==> src/rtl/nn_call_sequencer.sv <==
// Sequencer that launches one neural-network core call per control tick,
// holds the operands stable for the call, waits for the result with a
// timeout, and publishes a clamped result with a one-cycle valid pulse.
module nn_call_sequencer #(
    parameter int unsigned        PULSE_LEN = 2,
    parameter int unsigned        TIMEOUT   = 255,
    parameter logic signed [15:0] U_MIN     = 16'sh8001,
    parameter logic signed [15:0] U_MAX     = 16'sh7FFF
) (
    input  logic               clk_1,
    input  logic               ap_rst_n,
    input  logic               ce_1,
    input  logic               trig,
    input  logic signed [15:0] r_in,
    input  logic signed [15:0] pos_in,
    input  logic signed [15:0] vel_in,
    input  logic               clr_flags,
    output logic               ap_start,
    output logic               fc0_input_ap_vld,
    output logic signed [15:0] r,
    output logic signed [15:0] pos,
    output logic signed [15:0] vel,
    input  logic               ap_done,
    input  logic               ap_idle,
    input  logic               layer13_out_ap_vld,
    input  logic signed [15:0] layer13_out,
    output logic signed [15:0] u_out,
    output logic               u_vld,
    output logic               busy,
    output logic               overrun,
    output logic               timeout,
    output logic               no_data
);

    localparam int unsigned PW = $clog2(PULSE_LEN + 1);
    localparam int unsigned TW = $clog2(TIMEOUT + 1);

    typedef enum logic [1:0] {StIdle, StLaunch, StWait, StDone} state_e;

    state_e               state_q, state_d;
    logic [PW-1:0]        pulse_cnt_q, pulse_cnt_d;
    logic [TW-1:0]        tmo_cnt_q, tmo_cnt_d;
    logic                 start_q, start_d;
    logic signed [15:0]   r_q, r_d, pos_q, pos_d, vel_q, vel_d;
    logic signed [15:0]   result_q, result_d;
    logic                 got_data_q, got_data_d;
    logic signed [15:0]   u_out_q, u_out_d;
    logic                 u_vld_q, u_vld_d;
    logic                 busy_q, busy_d;
    logic                 overrun_q, overrun_d;
    logic                 timeout_q, timeout_d;
    logic                 no_data_q, no_data_d;
    logic                 ovr_set, tmo_set, nod_set;

    function automatic logic signed [15:0] clamp(input logic signed [15:0] v);
        if (v > U_MAX) begin
            return U_MAX;
        end else if (v < U_MIN) begin
            return U_MIN;
        end
        return v;
    endfunction

    // Next-state logic; with ce_1 low every register holds its value.
    always_comb begin
        state_d     = state_q;
        pulse_cnt_d = pulse_cnt_q;
        tmo_cnt_d   = tmo_cnt_q;
        start_d     = start_q;
        r_d         = r_q;
        pos_d       = pos_q;
        vel_d       = vel_q;
        result_d    = result_q;
        got_data_d  = got_data_q;
        u_out_d     = u_out_q;
        u_vld_d     = u_vld_q;
        ovr_set     = 1'b0;
        tmo_set     = 1'b0;
        nod_set     = 1'b0;
        if (ce_1) begin
            u_vld_d = 1'b0;
            unique case (state_q)
                StIdle: begin
                    if (trig) begin
                        if (ap_idle) begin
                            r_d         = r_in;
                            pos_d       = pos_in;
                            vel_d       = vel_in;
                            pulse_cnt_d = PW'(PULSE_LEN);
                            start_d     = 1'b1;
                            state_d     = StLaunch;
                        end else begin
                            ovr_set = 1'b1;
                        end
                    end
                end
                StLaunch: begin
                    ovr_set = trig;
                    if (pulse_cnt_q <= PW'(1)) begin
                        start_d     = 1'b0;
                        pulse_cnt_d = '0;
                        tmo_cnt_d   = '0;
                        state_d     = StWait;
                    end else begin
                        pulse_cnt_d = pulse_cnt_q - 1'b1;
                    end
                end
                StWait: begin
                    ovr_set = trig;
                    if (layer13_out_ap_vld) begin
                        result_d   = layer13_out;
                        got_data_d = 1'b1;
                    end
                    // Same-cycle vld+done uses this cycle's data via the _d values.
                    if (ap_done) begin
                        state_d = StDone;
                        if (got_data_d) begin
                            u_out_d = clamp(result_d);
                            u_vld_d = 1'b1;
                        end else begin
                            nod_set = 1'b1;
                        end
                    end else begin
                        tmo_cnt_d = tmo_cnt_q + 1'b1;
                        if (tmo_cnt_d == TW'(TIMEOUT)) begin
                            tmo_set    = 1'b1;
                            tmo_cnt_d  = '0;
                            got_data_d = 1'b0;
                            state_d    = StIdle;
                        end
                    end
                end
                StDone: begin
                    ovr_set    = trig;
                    got_data_d = 1'b0;
                    state_d    = StIdle;
                end
                default: state_d = StIdle;
            endcase
        end
        busy_d    = (state_d != StIdle);
        // Set beats clear when both land in the same cycle.
        overrun_d = ovr_set | (overrun_q & ~(ce_1 & clr_flags));
        timeout_d = tmo_set | (timeout_q & ~(ce_1 & clr_flags));
        no_data_d = nod_set | (no_data_q & ~(ce_1 & clr_flags));
    end

    // State and registered outputs; reset drops ap_start immediately.
    always_ff @(posedge clk_1 or negedge ap_rst_n) begin
        if (!ap_rst_n) begin
            state_q     <= StIdle;
            pulse_cnt_q <= '0;
            tmo_cnt_q   <= '0;
            start_q     <= 1'b0;
            r_q         <= '0;
            pos_q       <= '0;
            vel_q       <= '0;
            result_q    <= '0;
            got_data_q  <= 1'b0;
            u_out_q     <= '0;
            u_vld_q     <= 1'b0;
            busy_q      <= 1'b0;
            overrun_q   <= 1'b0;
            timeout_q   <= 1'b0;
            no_data_q   <= 1'b0;
        end else begin
            state_q     <= state_d;
            pulse_cnt_q <= pulse_cnt_d;
            tmo_cnt_q   <= tmo_cnt_d;
            start_q     <= start_d;
            r_q         <= r_d;
            pos_q       <= pos_d;
            vel_q       <= vel_d;
            result_q    <= result_d;
            got_data_q  <= got_data_d;
            u_out_q     <= u_out_d;
            u_vld_q     <= u_vld_d;
            busy_q      <= busy_d;
            overrun_q   <= overrun_d;
            timeout_q   <= timeout_d;
            no_data_q   <= no_data_d;
        end
    end

    assign ap_start         = start_q;
    assign fc0_input_ap_vld = start_q;
    assign r                = r_q;
    assign pos              = pos_q;
    assign vel              = vel_q;
    assign u_out            = u_out_q;
    assign u_vld            = u_vld_q;
    assign busy             = busy_q;
    assign overrun          = overrun_q;
    assign timeout          = timeout_q;
    assign no_data          = no_data_q;

endmodule

==> config.mk <==
export PLATFORM = asap7
export DESIGN_NAME = nn_call_sequencer
export DESIGN_NICKNAME = d
export VERILOG_FILES = /design/src/rtl/nn_call_sequencer.sv
export SDC_FILE = /design/constraint.sdc
export NUM_CORES = 1
export LEC_CHECK = 0
export BUFFER_PORTS_ARGS = -buffer_cell BUFx2_ASAP7_75t_R
export CORE_MARGIN = 2
export CORE_UTILIZATION = 29
export CORNER = TC
export CTS_BUF_LIST = BUFx8_ASAP7_75t_R
export DETAILED_ROUTE_END_ITERATION = 8
export GPL_ROUTABILITY_DRIVEN = 0
export PLACE_DENSITY = 0.62
export SLEW_MARGIN = 20
export SYNTH_ARGS = -nofsm -noshare
export SYNTH_HDL_FRONTEND = slang
export SYNTH_SLANG_ARGS = --single-unit
==> constraint.sdc <==
# times in ps, capacitances in fF
create_clock -name clk_1 -period 240 [get_ports clk_1]
set_input_delay 24 -clock clk_1 [delete_from_list [all_inputs] [get_ports clk_1]]
set_output_delay 24 -clock clk_1 [all_outputs]
set_load 1 [all_outputs]
Word level (Yosys, flattened, before mapping)
Cells that the tools add are included.
- memory bits (writable): 0
- input port bits: 72
- memory bits (read-only): 0
- register bits: 99
- bits in latches: 0
- memories kept: 0
- output and inout port bits: 71
- word-level logic and storage cells: 101
- muxes and demuxes: 52
- reductions and logical operators: 13
- eq/ne operators: 8
- shifts and indexed selects: 0
- add/sub/neg operators: 2
- multiply operators: 0
- div/mod/pow operators: 0
- bitwise gates (word level): 8
- $lt $le $gt $ge: 3
- operators by type and width (operator ; count):
    16-bit 2-to-1 mux ; 6
    1-bit 2-to-1 mux ; 28
    8-bit 2-to-1 mux ; 3
    2-bit 2-to-1 mux ; 9
    16-bit greater-than comparator, second input constant ; 1
    16-bit less-than comparator, second input constant ; 1
    8-bit case mux with 2 select lines ; 1
    4-bit AND reduction ; 4
    8-bit by 1-bit adder with 8-bit output, second input constant ; 1
    8-bit == test, second input constant ; 1
    2-bit != test, second input constant ; 4
    2-bit case mux with 4 select lines ; 1
    2-bit nonzero test ; 4
    1-bit case mux with 2 select lines ; 3
    5-bit AND reduction ; 1
    1-bit bitwise AND ; 4
    2-bit == test, second input constant ; 2
    2-bit case mux with 2 select lines ; 1
    2-bit AND reduction ; 2
    1-bit bitwise OR ; 3
    3-bit OR reduction ; 1
    2-bit by 1-bit == test with 1-bit output, second input constant ; 1
    2-bit by 1-bit <= comparator with 1-bit output, second input constant ; 1
    2-bit zero test ; 1
    other kinds (2) ; 2

Longest topological paths before layout
Gate-level depths: netlist of run 1.
- word-level depth: 11
- gate-level depth with buffers: 8
- mapped depth without buffers: 5

Worst setup path before layout of run 1
OpenSTA, ideal clock, no wires.
- path type: reg-to-reg
- start point: reg state_q[1]
- end point: reg u_out_q[10], in the netlist u_out[10]
- setup time: 24.0 ps
- cell stages (with the launch flop): 8
- arrival time: 255.0 ps
- buffers on the path: 2
- path slack: -39.0 ps
- path through: DFFASRHQNx1 > INVx3 > AND3x1 > BUFx6f > OA211x2 > BUFx4f > OA211x2 > AOI21x1
- word-level cells in the longest chain between the ends: 2
- ends and longest elaborated chain (element ; line ; text):
    start, declared ; 40 ; state_e state_q, state_d;
    start signal, assigned ; 151 ; state_q <= StIdle;
    start signal, assigned ; 167 ; state_q <= state_d;
    2-bit == test ; 82 ; unique case (state_q)
    4-bit AND reduction (no source line) ; n/a ;
    end signal, assigned ; 176 ; u_out_q <= u_out_d;
    end, declared ; 47 ; logic signed [15:0] u_out_q, u_out_d;
Every way passes these cells.
A chain may end at the register's enable or synchronous reset.

Worst setup path after layout of run 1
- start point: reg tmo_cnt_q[2]
- end point: reg tmo_cnt_q[7]
- word-level cells in the longest chain between the ends: 5
- ends and longest elaborated chain (element ; line ; text):
    start, declared ; 42 ; logic [TW-1:0] tmo_cnt_q, tmo_cnt_d;
    start signal, assigned ; 169 ; tmo_cnt_q <= tmo_cnt_d;
    8-bit by 1-bit adder with 8-bit output (*) ; 124 ; tmo_cnt_d = tmo_cnt_q + 1'b1;
    8-bit == test ; 125 ; if (tmo_cnt_d == TW'(TIMEOUT)) begin
    8-bit 2-to-1 mux (*) ; 125 ;
    8-bit 2-to-1 mux (*) ; 115 ; if (ap_done) begin
    8-bit case mux with 2 select lines (*) ; 82 ;
Every way passes the cells marked *; elsewhere a longest branch is shown, timed or not. The select of a mux whose other input is x is not followed.

==> metrics, run 1 <==
Clk pin slew, worst setup/hold paths=20 ps; Die H=19.4 um; Post-DP HPWL=1270 um; max_cap viols=0; min-delay worst type=input port to flop; simple-gate share of the synthesized area=17.7%; CP Capture Type=flop; Sw Ratio=around 34%; Worst Slack Setup Final=-12.5 ps; most frequent CP cell=OR4x1; main combinational cell family by area after synthesis=compound AO/OA/AOI/OAI gates; most instantiated library cell after synthesis=DFFASRHQNx1; xor/xnor share of the synthesized area=0%; final wirelength=between 1500 and 2000 um; GRT Total Usage=5.60%; Multi-input gate area=about 28 um^2; Reg2Reg Setup Slack=-12 ps; P_int=about 0.0015 W; Worst path slowest cell=DFFASRHQNx1; Tmin final=252 ps; design area=~100 um^2; total power=about 0.0022 W; crit path cell chain=OR4x1, OR4x1, AND5x2, AND2x2, AO32x1; clock sink total=99; Initial Util=between 20% and 30%; Placeable Area=231 um^2; share of the synthesized area in the top cell type=54.7%; GRT overflow=0; vias in the first global route=4969; Max Slew Vio Count=0; Critical Path Start Type=flop; Clk Latency, worst-skew pair=around 57 ps; Fin Clk Skew=4.08 ps; sw power=0.000751 W; post-synthesis adder-cell area fraction=0%; Syn Std Cell Area=68.6 um^2; Inst Count DP=851; Rows=56; Routed Antenna Nets=0; Sequential Area=between 30 and 40 um^2; RSZ-0062 raised after global routing=yes; Critical Path Fanout Max=7; DR DRC count=0; Clk pwr share=16.1%; largest net degree at the start of global routing=100; worst vdd ir=0.00611 V; chip width=19.4 um; Hold Vio Cnt, Final=0; required time of the critical path=291 ps; wire length per cell=roughly 1.9 um; commonest cells in the synthesized netlist=DFFASRHQNx1 (99), INVx1 (93), AO21x1 (82); share of layout cells above drive strength 1=roughly 46%; Netlist cell types=27; Leakage=80.8 nW; pwr dens=21900 mW/mm^2; # diodes=0; Yosys top cell by area=DFFASRHQNx1; non-filler cells, final=949; status=finished, violations left; Largest stage delay, worst path=64 ps; routed vias=between 5000 and 6000; Synth Area per Inst=~0.14 um^2; Syn Inst Count=between 400 and 500; Most used DFF post-synth=DFFASRHQNx1; CTS Buffer Depth=2; synth-to-layout area growth=47.9%; Period Utilization, post-route=105%; final setup vio count=69; Clock Root Buffer=BUFx8; top area cells in the synthesized netlist=DFFASRHQNx1 (55%), AO21x1 (10%), AND2x2 (6.8%), INVx1 (5.9%), NAND2x1 (3.3%); Comb pwr share=43.8%; Synth Warn #=1; worst slew pin tran=162 ps; Buffers on Ports=roughly 140; Die ar.=376 um^2; sequential share of the synthesized area=54.7%; first-pass GRT wire length=~2700 um; critical path arrival=between 300 and 400 ps; DR iter-0 viols=138; Synth Register Bits=99; Worst path top cell family by delay=simple AND/OR/NAND/NOR gates; Flop pwr share=40.1%; compound-cell area share of the yosys netlist=approximately a fifth; fillers=between 1000 and 1500; CTS H-tree lvls=3; TritonCTS clock tree=built; total I/O pin count=143; drt pass-1 iters=2; Max Fclk=roughly 4000 MHz; worst rel slew slack=49.3%; ys async rst share=100%; area post-placement=~91 um^2; Nets=904; total CTS buffers=9; violated checks=negative setup slack; WS Path Type=flop to flop; Avg Vias per Cell=roughly 6; Bufs and invs on worst path=0
-- sequential cells by signal (all words and copies together), names as in the netlist, 2 cells and up --
name / cells
pos: 16
pulse_cnt_q: 2
r: 16
result_q: 16
state_q: 2
tmo_cnt_q: 8
u_out: 16
vel: 16
-- worst paths after layout --
check                              from      endpoint  cells after the start
min                             r_in[7]          r[7]                      3
min in group asynchronous      ap_rst_n         r[12]                      4
min reg2reg                    u_out[8]      u_out[8]                      1
max reg2reg                tmo_cnt_q[2]  tmo_cnt_q[7]                      5
max in group asynchronous      ap_rst_n      ap_start                      4
max                        tmo_cnt_q[2]  tmo_cnt_q[7]                      5
-- layout by cell type, fill, tap and decap left out, types with 6 or more instances in the layout --
cell type	count
BUFx2	208
DFFASRHQNx1	99
TIEHIx1	99
INVx1	93
AO21x1	81
BUFx3	34
AND2x2	31
NAND2x1	26
AND2x4	23
OA211x2	19
AOI21x1	14
NOR2x2	13
BUFx8	11
BUFx6f	10
OA21x2	9
AND3x1	7
OR2x2	6
OR4x1	6
OR3x1	6
BUFx12f	6
-- power groups by stage --
stage / Sequential [W] / Combinational, W / Clock, W
global route: 0.000906 / 0.00104 / 0.000378
floorplan: 0.000904 / 0.000551 / 0
CTS: 0.000888 / 0.000948 / 0.000364
global placement: 0.000898 / 0.000897 / 0
finish: 0.000893 / 0.000976 / 0.000358
detailed placement: 0.000901 / 0.000903 / 0
-- layout make-up --
| class | count | share of cell area, % |
|---|---|---|
| clock buffer | 11 | 1.90 |
| timing repair buffer | 261 | 21.4 |
| tie | 99 | 4.27 |
| multi-input combinational | 268 | 27.4 |
| tap | 112 | 3.22 |
| clock inverter | 5 | 0.747 |
| inverter | 94 | 4.08 |
| sequential | 99 | 37.0 |
-- logic make-up (layout without fill, tap and decap cells) --
group | Yosys count | in the layout
AOI/OAI and AO/OA | 132 | 135
buffers and inverters | 117 | 371
DFF | 99 | 99
other | 1 | 99
and+or+nand+nor | 133 | 133
-- worst reg2reg max path, stage delays in order, from the launching register on --
cell and delay (ps):
DFFASRHQNx1 64, OR4x1 41, OR4x1 51, AND5x2 37, AND2x2 25, AO32x1 28
-- per-stage QoR --
stage               setup TNS, ps  hold slack (ps)  utilization [%]  setup WS, ps
floorplan                    -655             2.84                -         -33.7
global placement             -253             51.5             39.2         -8.51
detailed placement           -367             51.9             39.2         -9.03
CTS                         -46.8            0.103             42.4         -10.5
global route                 -702           0.0543             43.9         -17.7
finish                       -278             2.42             43.9         -12.5
-- layer usage --
layer / global-route usage [%] / vias up / wire [um]
M1: - / 2151 / -
M2: 11.9 / 3084 / 700
M3: 10.4 / 298 / 848
M4: 2.50 / 95 / 163
M5: 2.90 / 0 / 125
M6: 0 / 0 / 0
M7: 0 / - / 0
-- repair_timing --
action,in CTS,in global routing
pin swaps,4,11
gates cloned,4,5
setup buffers,2,5
endpoints found under the hold margin,115,22
hold buffers,46,21
gates resized for setup,15,23
endpoints found under the setup margin,73,79
No activity file was read; power rests on OpenSTA's default activity.
==> inputs of run 2 (changes only) <==
- ABC_AREA: not set -> 1
- CORE_ASPECT_RATIO: not set -> 0.5
- PLACE_DENSITY: 0.62 -> 0.59
==> metrics, run 2 <==
status=finished, violations left; violated checks=negative setup slack; worst vdd ir=approximately 0.0087 V; vias in the first global route=5149; Synth Area per Inst=0.140 um^2; Reg2Reg Setup Slack=-17 ps; Worst path slowest cell=DFFASRHQNx1; Buffers on Ports=142; Die ar.=389 um^2; M2 GRT Util=10.1%; Max Fclk=3890 MHz; critical path arrival=297 ps; Register-to-Register Path Depth=7; pwr dens=22900 mW/mm^2; Period Utilization, post-route=107%; CP Capture Type=flop; Post-DP HPWL=1240 um; Critical Path Start Type=flop; share of the synthesized area in the top cell type=between 50% and 60%; max_cap viols=0; R2R Path Start=state_q[1]; CTS H-tree lvls=3; CTS Buffer Depth=2; Netlist cell types=27; Most used DFF post-synth=DFFASRHQNx1; worst rel slew slack=about 63%; Worst Hold Depth=3; drt pass-1 iters=3; Syn Std Cell Area=between 60 and 70 um^2; commonest cells in the synthesized netlist=NOR2x1 (104), DFFASRHQNx1 (99), INVx1 (99); GRT M4 Usage=2.33%; fillers=between 1000 and 1500; final wirelength=about 1800 um; Initial Util=29.6%; Hold Path End=vel[8]; M2 Wirelength=631 um; DR DRC count=0; Fin Clk Skew=3.71 ps; Leakage=77.0 nW; final setup vio count=72; Clk pin slew, worst setup/hold paths=about 19 ps; first-pass GRT wire length=roughly 2700 um; GRT overflow=0; Avg Vias per Cell=~6; Nets=934; Inst Count DP=between 800 and 900; min-delay worst type=input port to flop; chip width=around 26 um; most frequent cells in the layout=BUFx2 (219), INVx1 (99), DFFASRHQNx1 (99), TIEHIx1 (99), AO21x1 (96); TritonCTS clock tree=built; largest net degree at the start of global routing=48; Syn Inst Count=500; sequential share of the synthesized area=a little over half; Worst Slack Setup Final=-17.3 ps; wire length on M3=between 900 and 1000 um; Die H=15.0 um; DR WL M4=101 um; Max Slew Vio Count=0; most frequent CP cell=AND3x4; Rows=40; WS Path Type=flop to flop; RSZ-0062 raised after global routing=yes; # diodes=0; most instantiated library cell after synthesis=NOR2x1; grt peak-use layer=M3; Tmin final=between 200 and 300 ps; Clock Root Buffer=BUFx8; Largest stage delay, worst path=between 60 and 70 ps; Clk Latency, worst-skew pair=57 ps; Routed Antenna Nets=0; GRT Total Usage=5.30%; M3 usage=11.1%; ys async rst share=100%; total I/O pin count=143; synth-to-layout area growth=46.6%; Worst R2R End=r[15]; wire length per cell=1.89 um; crit path cell chain=BUFx3, AND3x4, AND3x4, BUFx12f, BUFx24, NOR2x1, AO21x1; routed vias=5550; Yosys top cell by area=DFFASRHQNx1; clock sink total=between 90 and 100; non-filler cells, final=approximately 950; Critical Path Fanout Max=13; Hold Vio Cnt, Final=0; Placeable Area=236 um^2; Worst Min Path Start=vel_in[8]; top area cells in the synthesized netlist=DFFASRHQNx1 (54%), NOR2x1 (13%), AO21x1 (12%), INVx1 (6.2%), NAND2x1 (2.3%); leading cell type in the layout, fill and taps excluded=BUFx2; Synth Warn #=1; share of layout cells above drive strength 1=40.3%; utilization after layout=43.4%; Synth Register Bits=99; worst slew pin tran=between 100 and 150 ps; pre-CTS setup slack=-14.1 ps; DR iter-0 viols=roughly 130; required time of the critical path=279 ps; total CTS buffers=9
## run 2: cell count changes in the layout (fill, tap and decap cells not counted), moves of 11 or more
| cell | delta |
|---|---|
| NOR2x1 | +78 |
| AND2x2 | -28 |
| AND2x4 | -22 |
| OA211x2 | -19 |
| AO21x1 | +15 |
| NOR2x2 | +14 |
| BUFx2 | +11 |
| NAND2x1 | -11 |
## run 2: per-layer routing
metal | vias up | share of wire, %
M7 | - | 0
M6 | 0 | 0
M5 | 0 | 7.7
M4 | 142 | 5.7
M3 | 259 | 51
M2 | 3005 | 35
M1 | 2144 | -
## run 2: through the flow
| step | instance area (um^2) | setup TNS, ps | power [W] | hold WS [ps] |
|---|---|---|---|---|
| final | 103 | -773 | 0.00235 | 3.07 |
| after detailed placement | 89.1 | -660 | 0.00189 | 32.8 |
| after global placement | 89.1 | -453 | 0.00189 | 32.4 |
| after floorplan | 74.4 | -226 | 0.00156 | 2.84 |
| after CTS | 98.3 | -478 | 0.00229 | 0.109 |
| after global routing | 103 | -1324 | 0.00244 | 0.0758 |
## run 2: what timing repair did
action                                  4_1_cts  5_1_grt
pin swaps                                     1       10
cloned                                        5        5
endpoints found under the setup margin       73       81
setup buffers                                 7        7
hold buffers                                 57       20
gates resized for setup                      24       35
hold endpoints to repair                     70       20
## run 2: layout make-up
type	instances	area [um^2]	share of cell area, %
clock inverters	4	0.292	0.284
repair buffers	276	23.6	23.0
flip-flops and latches	99	37.5	36.6
well taps	80	2.33	2.27
clock buffers	12	2.10	2.05
tie cells	99	4.33	4.22
inverters	102	4.58	4.46
multi-input cells	275	27.8	27.1
## run 2: worst max-delay path: cells and delay by family (launching register included)
kind | cells | cell delay [ps]
simple gates | 3 | 67
flops | 1 | 69
buf+inv | 3 | 78
compound gates | 1 | 17
## run 2: kinds of logic (layout without fill, tap and decap cells)
kind of cell,Yosys count,in the layout,share of synthesized area (%)
and+or+nand+nor,146,146,19.5
buffers and inverters,125,394,9.21
other,1,99,0.0625
AOI/OAI and AO/OA,126,126,16.9
xor gates and xnor gates,3,3,0.729
DFF,99,99,53.6
## run 2: report_power, final
group | total, W | internal, W | switching (W)
sequential | 0.000972 | 0.000784 | 0.000187
combinational | 0.00103 | 0.000576 | 0.000450
clock | 0.000348 | 0.000176 | 0.000172
total | 0.00235 | 0.00154 | 0.000810
## run 2: how the worst max path moves through the flow
| stage | start | end | slack, ps |
|---|---|---|---|
| global placement | state_q[1] | r[9] | -10 |
| detailed placement | state_q[1] | r[10] | -14 |
| floorplan | tmo_cnt_q[0] | tmo_cnt_q[0] | -26 |
| CTS | state_q[1] | vel[13] | -13 |
| global route | state_q[0] | u_out[8] | -24 |
| finish | state_q[1] | r[15] | -17 |
